<file path="config.mk">
export PLATFORM = asap7
export DESIGN_NAME = axis_quad_tracker
export DESIGN_NICKNAME = d
export VERILOG_FILES = /design/src/rtl/axis_quad_tracker_pkg.sv /design/src/rtl/axis_quad_tracker_channel.sv /design/src/rtl/axis_quad_tracker.sv
export SDC_FILE = /design/constraint.sdc
export NUM_CORES = 1
export LEC_CHECK = 0
export BUFFER_PORTS_ARGS = -buffer_cell BUFx2_ASAP7_75t_R
export CAP_MARGIN = 40
export CORE_ASPECT_RATIO = 1.2
export CORE_MARGIN = 1.2
export CORE_UTILIZATION = 57
export CORNER = BC
export DETAILED_ROUTE_END_ITERATION = 10
export HOLD_SLACK_MARGIN = 3.0
export PLACE_DENSITY = 0.81
export SLEW_MARGIN = 0
export SYNTH_ARGS = -nofsm -noshare
export SYNTH_HDL_FRONTEND = slang
export SYNTH_SLANG_ARGS = --single-unit
</file>
<file path="constraint.sdc">
# times in ps, capacitances in fF
create_clock -name aclk -period 536 [get_ports aclk]
set_clock_uncertainty 5 [all_clocks]
set_input_delay 107.2 -clock aclk [delete_from_list [all_inputs] [get_ports aclk]]
set_output_delay 107.2 -clock aclk [all_outputs]
set_load 2 [all_outputs]
</file>
<file path="src/rtl/axis_quad_tracker_pkg.sv">
// Shared encodings for axis_quad_tracker: channel hysteresis states, decode
// directions and the Gray-code transition constants used by the position decoder.
package axis_quad_tracker_pkg;

  typedef enum logic [1:0] {
    CH_UNKNOWN = 2'b00,
    CH_LOW     = 2'b01,
    CH_HIGH    = 2'b10
  } chan_state_t;

  typedef enum logic [1:0] {
    DIR_NONE = 2'b00,
    DIR_FWD  = 2'b01,
    DIR_REV  = 2'b10,
    DIR_ERR  = 2'b11
  } quad_dir_t;

  // {prev_ab, next_ab} with ab = {A is HIGH, B is HIGH}
  localparam logic [3:0] GRAY_FWD_00_10 = 4'b00_10;
  localparam logic [3:0] GRAY_FWD_10_11 = 4'b10_11;
  localparam logic [3:0] GRAY_FWD_11_01 = 4'b11_01;
  localparam logic [3:0] GRAY_FWD_01_00 = 4'b01_00;
  localparam logic [3:0] GRAY_REV_10_00 = 4'b10_00;
  localparam logic [3:0] GRAY_REV_11_10 = 4'b11_10;
  localparam logic [3:0] GRAY_REV_01_11 = 4'b01_11;
  localparam logic [3:0] GRAY_REV_00_01 = 4'b00_01;

  function automatic quad_dir_t gray_dir(input logic [1:0] prev_ab, input logic [1:0] next_ab);
    quad_dir_t dir;
    case ({prev_ab, next_ab})
      GRAY_FWD_00_10, GRAY_FWD_10_11, GRAY_FWD_11_01, GRAY_FWD_01_00: dir = DIR_FWD;
      GRAY_REV_10_00, GRAY_REV_11_10, GRAY_REV_01_11, GRAY_REV_00_01: dir = DIR_REV;
      default: begin
        if ((prev_ab ^ next_ab) == 2'b11) begin
          dir = DIR_ERR;
        end else begin
          dir = DIR_NONE;
        end
      end
    endcase
    return dir;
  endfunction

endpackage

</file>
<file path="src/rtl/axis_quad_tracker_channel.sv">
// hysteresis_channel: one UNKNOWN/LOW/HIGH hysteresis state machine fed by
// accepted samples; the upper threshold check wins if both would fire.
module hysteresis_channel
  import axis_quad_tracker_pkg::*;
#(
  parameter int W = 16
) (
  input  logic                aclk,
  input  logic                aresetn,
  input  logic                sample_valid,
  input  logic signed [W-1:0] sample,
  input  logic signed [W-1:0] lower_threshold,
  input  logic signed [W-1:0] upper_threshold,
  output logic [1:0]          state
);

  chan_state_t state_r;
  chan_state_t state_next_s;

  // State register
  always_ff @(posedge aclk) begin
    if (!aresetn) begin
      state_r <= CH_UNKNOWN;
    end else begin
      state_r <= state_next_s;
    end
  end

  // Strict threshold compares; equality holds the current state
  always_comb begin
    state_next_s = state_r;
    if (sample_valid && (sample > upper_threshold)) begin
      state_next_s = CH_HIGH;
    end else if (sample_valid && (sample < lower_threshold)) begin
      state_next_s = CH_LOW;
    end else begin
      state_next_s = state_r;
    end
  end

  assign state = state_r;

endmodule

</file>
<file path="src/rtl/axis_quad_tracker.sv">
// axis_quad_tracker: two-channel hysteresis quadrature decoder with an AXI-Stream
// position output. Optional error counter enabled by AXIS_QUAD_TRACKER_ERRCNT_EN.
module axis_quad_tracker
  import axis_quad_tracker_pkg::*;
#(
  parameter int S_AXIS_TDATA_WIDTH = 32,
  parameter int M_AXIS_TDATA_WIDTH = 32,
  parameter int ERR_CNT_WIDTH      = 16
) (
  input  logic                                   aclk,
  input  logic                                   aresetn,
  input  logic signed [S_AXIS_TDATA_WIDTH/2-1:0] lower_threshold,
  input  logic signed [S_AXIS_TDATA_WIDTH/2-1:0] upper_threshold,
  input  logic [4:0]                             log_scale,
  input  logic                                   clear,
  input  logic                                   S_AXIS_tvalid,
  input  logic [S_AXIS_TDATA_WIDTH-1:0]          S_AXIS_tdata,
  output logic                                   S_AXIS_tready,
  input  logic                                   M_AXIS_tready,
  output logic                                   M_AXIS_tvalid,
  output logic [M_AXIS_TDATA_WIDTH-1:0]          M_AXIS_tdata,
  output logic [ERR_CNT_WIDTH-1:0]               error_count
);

  localparam int H = S_AXIS_TDATA_WIDTH / 2;
  localparam int M = M_AXIS_TDATA_WIDTH;

  logic [1:0]  state_a_s;
  logic [1:0]  state_b_s;
  chan_state_t cur_a_s;
  chan_state_t cur_b_s;
  chan_state_t prev_a_r;
  chan_state_t prev_b_r;
  quad_dir_t   dir_s;
  logic [M-1:0] step_s;
  logic [M-1:0] pos_r;
  logic [M-1:0] pos_next_s;
  logic         pos_upd_s;
  logic         tvalid_r;
  logic         tvalid_next_s;

  assign S_AXIS_tready = 1'b1;

  hysteresis_channel #(.W(H)) u_chan_a (
    .aclk            (aclk),
    .aresetn         (aresetn),
    .sample_valid    (S_AXIS_tvalid),
    .sample          (S_AXIS_tdata[H-1:0]),
    .lower_threshold (lower_threshold),
    .upper_threshold (upper_threshold),
    .state           (state_a_s)
  );

  hysteresis_channel #(.W(H)) u_chan_b (
    .aclk            (aclk),
    .aresetn         (aresetn),
    .sample_valid    (S_AXIS_tvalid),
    .sample          (S_AXIS_tdata[S_AXIS_TDATA_WIDTH-1:H]),
    .lower_threshold (lower_threshold),
    .upper_threshold (upper_threshold),
    .state           (state_b_s)
  );

  assign cur_a_s = chan_state_t'(state_a_s);
  assign cur_b_s = chan_state_t'(state_b_s);

  // Snapshot of channel states one edge behind, so a change is decoded an edge later
  always_ff @(posedge aclk) begin
    if (!aresetn) begin
      prev_a_r <= CH_UNKNOWN;
      prev_b_r <= CH_UNKNOWN;
    end else begin
      prev_a_r <= cur_a_s;
      prev_b_r <= cur_b_s;
    end
  end

  // Quadrature decode, inhibited while any side of the transition is UNKNOWN
  always_comb begin
    dir_s = DIR_NONE;
    if ((prev_a_r == CH_UNKNOWN) || (prev_b_r == CH_UNKNOWN) ||
        (cur_a_s == CH_UNKNOWN) || (cur_b_s == CH_UNKNOWN)) begin
      dir_s = DIR_NONE;
    end else begin
      dir_s = gray_dir({prev_a_r == CH_HIGH, prev_b_r == CH_HIGH},
                       {cur_a_s == CH_HIGH, cur_b_s == CH_HIGH});
    end
  end

  // Step size; shifts at or beyond the output width give a zero step
  always_comb begin
    step_s = {M{1'b0}};
    if (32'(log_scale) < M) begin
      step_s = {{(M-1){1'b0}}, 1'b1} << log_scale;
    end else begin
      step_s = {M{1'b0}};
    end
  end

  // Next position and output-valid; clear beats a simultaneous step
  always_comb begin
    pos_next_s    = pos_r;
    pos_upd_s     = 1'b0;
    tvalid_next_s = tvalid_r;
    if (clear) begin
      pos_next_s = {M{1'b0}};
      pos_upd_s  = 1'b1;
    end else begin
      case (dir_s)
        DIR_FWD: begin
          pos_next_s = pos_r + step_s;
          pos_upd_s  = 1'b1;
        end
        DIR_REV: begin
          pos_next_s = pos_r - step_s;
          pos_upd_s  = 1'b1;
        end
        default: begin
          pos_next_s = pos_r;
          pos_upd_s  = 1'b0;
        end
      endcase
    end
    if (pos_upd_s) begin
      tvalid_next_s = 1'b1;
    end else if (M_AXIS_tready) begin
      tvalid_next_s = 1'b0;
    end else begin
      tvalid_next_s = tvalid_r;
    end
  end

  // Position and output-valid registers
  always_ff @(posedge aclk) begin
    if (!aresetn) begin
      pos_r    <= {M{1'b0}};
      tvalid_r <= 1'b0;
    end else begin
      pos_r    <= pos_next_s;
      tvalid_r <= tvalid_next_s;
    end
  end

  assign M_AXIS_tdata  = pos_r;
  assign M_AXIS_tvalid = tvalid_r;

`ifdef AXIS_QUAD_TRACKER_ERRCNT_EN
  logic [ERR_CNT_WIDTH-1:0] err_cnt_r;

  // Saturating count of both-bits-changed transitions
  always_ff @(posedge aclk) begin
    if (!aresetn) begin
      err_cnt_r <= {ERR_CNT_WIDTH{1'b0}};
    end else if ((dir_s == DIR_ERR) && (err_cnt_r != {ERR_CNT_WIDTH{1'b1}})) begin
      err_cnt_r <= err_cnt_r + {{(ERR_CNT_WIDTH-1){1'b0}}, 1'b1};
    end else begin
      err_cnt_r <= err_cnt_r;
    end
  end

  assign error_count = err_cnt_r;
`else
  assign error_count = {ERR_CNT_WIDTH{1'b0}};
`endif

endmodule

</file>
==> out/qor.yml <==
outcome:
  status: "completed"
drt:
  first_pass_iters: 4
  vias_per_cell: 8.146
  drt-initial-drc-count: 323
  drc: 0
  ant_nets: 0
  wire_per_inst_um: 2.203
  wl_um: 2447
  vias: 9050
synth:
  synthTopCellsByCount: "INVx1, BUFx2, OA21x2"
  yosysMostFrequentCell: "INVx1"
  ys_ff_latch: 41
  synth_cell_type_count: 44
  synth.area.top_cells: "DFFHQNx1, XNOR2x2, OA21x2"
  synth_top_area_share: 0.1129
  netlist.top_cell.by_area: "DFFHQNx1"
  async_flop_share: 0
  synth.avg_cell_area_um2: 0.1133
  netlist_area_um2: 105.9
  ys.flop_type: "DFFHQNx1"
  yosysSeqAreaShare: 0.1129
  ys_warn_count: 1
  syn_inst: 935
finish:
  area_growth_syn_to_layout_pct: 7.696
  fin_nets: 1078
  fillers: 1011
  seq_area_um2: 11.96
  multi_input_area_um2: 84.62
  drive_gt1_frac: 0.4626
  diodes: 0
clock_tree:
  path_clk_slew_ps: 20
  numCtsBuffers: 5
  cts_setup_buffers: 0
  cts_buffer_depth: 2
  post_cts_resized: 0
  cts_hold_buf: 0
  cts_num_sinks: 41
  cts_max_level: 2
  worstSkewPairLatency_ps: 44
  cts_tree: "done"
  clockRootBuffer: "BUFx4"
setup_path:
  crit_start: "u_chan_a.state[0]"
  worstPathArrival_ps: 482
  start_kind: "register"
  reg2reg_setup_slack_ps: 85
  endpoint_kind: "register"
  crit_end: "M_AXIS_tdata[30]"
  slowest_stage: "AOI22x1"
  crit_top_cell: "OA211x2"
  required_ps: 567
  path_cells: "INVx2, OR4x1, AOI22x1, AND3x1, OR3x1, FAx1, AOI21x1, AOI22x1, OA221x2, OA211x2, OA211x2, OA211x2, OR4x1, NAND2x1"
  rr_endpoint: "M_AXIS_tdata[30]"
  rr_startpoint: "u_chan_a.state[0]"
  cpPeakStageDelay_ps: 64
  crit_fanout: 18
  reg2regPathDepth: 14
  critPathKind: "register to register"
floorplan:
  die-area_um2: 257.2
  fp.dieW_um: 14.84
  pin_count: 124
  dieHeight_um: 17.33
  initial_core_util: 0.5873
  core_um2: 180.3
  rows: 54
timing:
  setup_violations: 0
  rsz0062_at_grt: "false"
  tns_ps: 0
  tightest_slew_ps: 136.9
  timing.slew.headroom: 0.5723
  period_needed_ps: 450.9
  maxClockFrequency_ghz: 2.218
  post-route-period-util: 0.8412
  slew_violations: 0
  setup_slack_ps: 85.13
  final_hold_viol_count: 0
power:
  power_frac_comb: 0.449
  p_int_uw: 252.0
  p_leak_uw: 0.07660
  p_sw_frac: 0.3513
  power_density_nw_per_um2: 3407
  p_seq_frac: 0.308
  report.power.total_uw: 388.5
  ir_drop_mv: 1.481
  p_sw_uw: 136.5
  pwr-share-clk: 0.242
min_path:
  hp-class: "register to register"
grt:
  grt_pass1_vias: 8265
  grt.total_usage: 0.1110
  grt_first_pass_wirelength_um: 3840
  grt_max_degree: 32
  grt_overflow: 0
place:
  gp_congestion: 0.5991
  dpl.hpwl_um: 1992
  place.port_buffers: 106
  place_ws_ps: 61.61
run:
  cap_violations: 0
==> routing by layer <==
| layer | track usage | up-vias | routed length, µm |
|---|---|---|---|
| M1 | - | 3514 | - |
| M2 | 0.2250 | 4841 | 815 |
| M3 | 0.2471 | 617 | 1277 |
| M4 | 0.03321 | 78 | 277 |
| M5 | 0.02889 | 0 | 76 |
| M6 | 0 | 0 | 0 |
| M7 | 0 | - | 0 |
==> worst max-delay path: cells and delay by family, from the launching register on <==
family                     cells  cell delay [ps]
buffers and inverters          1               12
and+or+nand+nor                5              129
DFF                            1               59
adders and majority gates      1               22
AOI/OAI and AO/OA              7              210
==> power groups by stage <==
stage | Sequential [µW] | Clock [µW] | Combinational [µW]
after global placement | 124 | 0 | 172
after global routing | 120 | 98.2 | 181
after detailed placement | 124 | 0 | 173
final | 120 | 94.1 | 175
after CTS | 120 | 95.2 | 174
after floorplan | 124 | 0 | 149
==> through the flow <==
step / instances / utilization / cell area, µm² / hold slack, ps
global route: 1111 / 0.6325 / 114.0 / 48.34
finish: 1111 / 0.6325 / 114.0 / 46.80
detailed placement: 1104 / 0.6266 / 113.0 / 46.30
global placement: 1104 / 0.6266 / 113.0 / 46.60
floorplan: 950 / - / 106.6 / 45.33
CTS: 1111 / 0.6325 / 114.0 / 46.95
==> cell type report <==
class                      count  area share
tie                           17    0.006520
clock buffer                   7    0.009333
sequential                    41      0.1048
tap                          108     0.02761
timing repair buffer         111     0.07159
inverter                      99     0.03810
multi-input combinational    728      0.7420
==> registers in the layout (all words and copies together) (netlist names) <==
signal          flops
M_AXIS_tdata       32
M_AXIS_tvalid       1
prev_a_r            2
prev_b_r            2
u_chan_a.state      2
u_chan_b.state      2
==> cells by family (layout without fill, tap and decap cells) <==
group / Yosys count / count (layout) / synth area share
AOI/OAI and AO/OA: 291 / 291 / 0.3609
xor gates and xnor gates: 62 / 62 / 0.09390
adders and majority gates: 37 / 37 / 0.04654
buffers and inverters: 164 / 217 / 0.08715
DFF: 41 / 41 / 0.1129
other: 2 / 17 / 0.0008261
and+or+nand+nor: 338 / 338 / 0.2978
==> cells in the final DEF, fill, tap and decap left out, types with 20 or more instances in the layout <==
cell type | Yosys | final
AND2x2 | 59 | 59
AND3x1 | 40 | 40
AND4x1 | 20 | 20
AO21x1 | 46 | 46
BUFx2 | 63 | 106
DFFHQNx1 | 41 | 41
INVx1 | 98 | 98
MAJx2 | 36 | 36
NAND2x1 | 41 | 41
NOR2x1 | 21 | 21
OA211x2 | 32 | 32
OA21x2 | 61 | 61
OA31x2 | 21 | 21
OAI21x1 | 31 | 31
OR2x2 | 47 | 47
OR3x1 | 57 | 57
OR4x1 | 23 | 23
XNOR2x2 | 53 | 53
==> worst min-delay path by stage <==
stage | slack, ps | start | endpoint | cells past startpoint
floorplan | 45 | M_AXIS_tvalid | M_AXIS_tvalid | 2
global placement | 47 | M_AXIS_tvalid | M_AXIS_tvalid | 2
detailed placement | 46 | M_AXIS_tvalid | M_AXIS_tvalid | 2
CTS | 47 | M_AXIS_tvalid | M_AXIS_tvalid | 2
global route | 48 | M_AXIS_tvalid | M_AXIS_tvalid | 2
finish | 47 | M_AXIS_tvalid | M_AXIS_tvalid | 2
No activity file was read; power rests on OpenSTA's default activity.
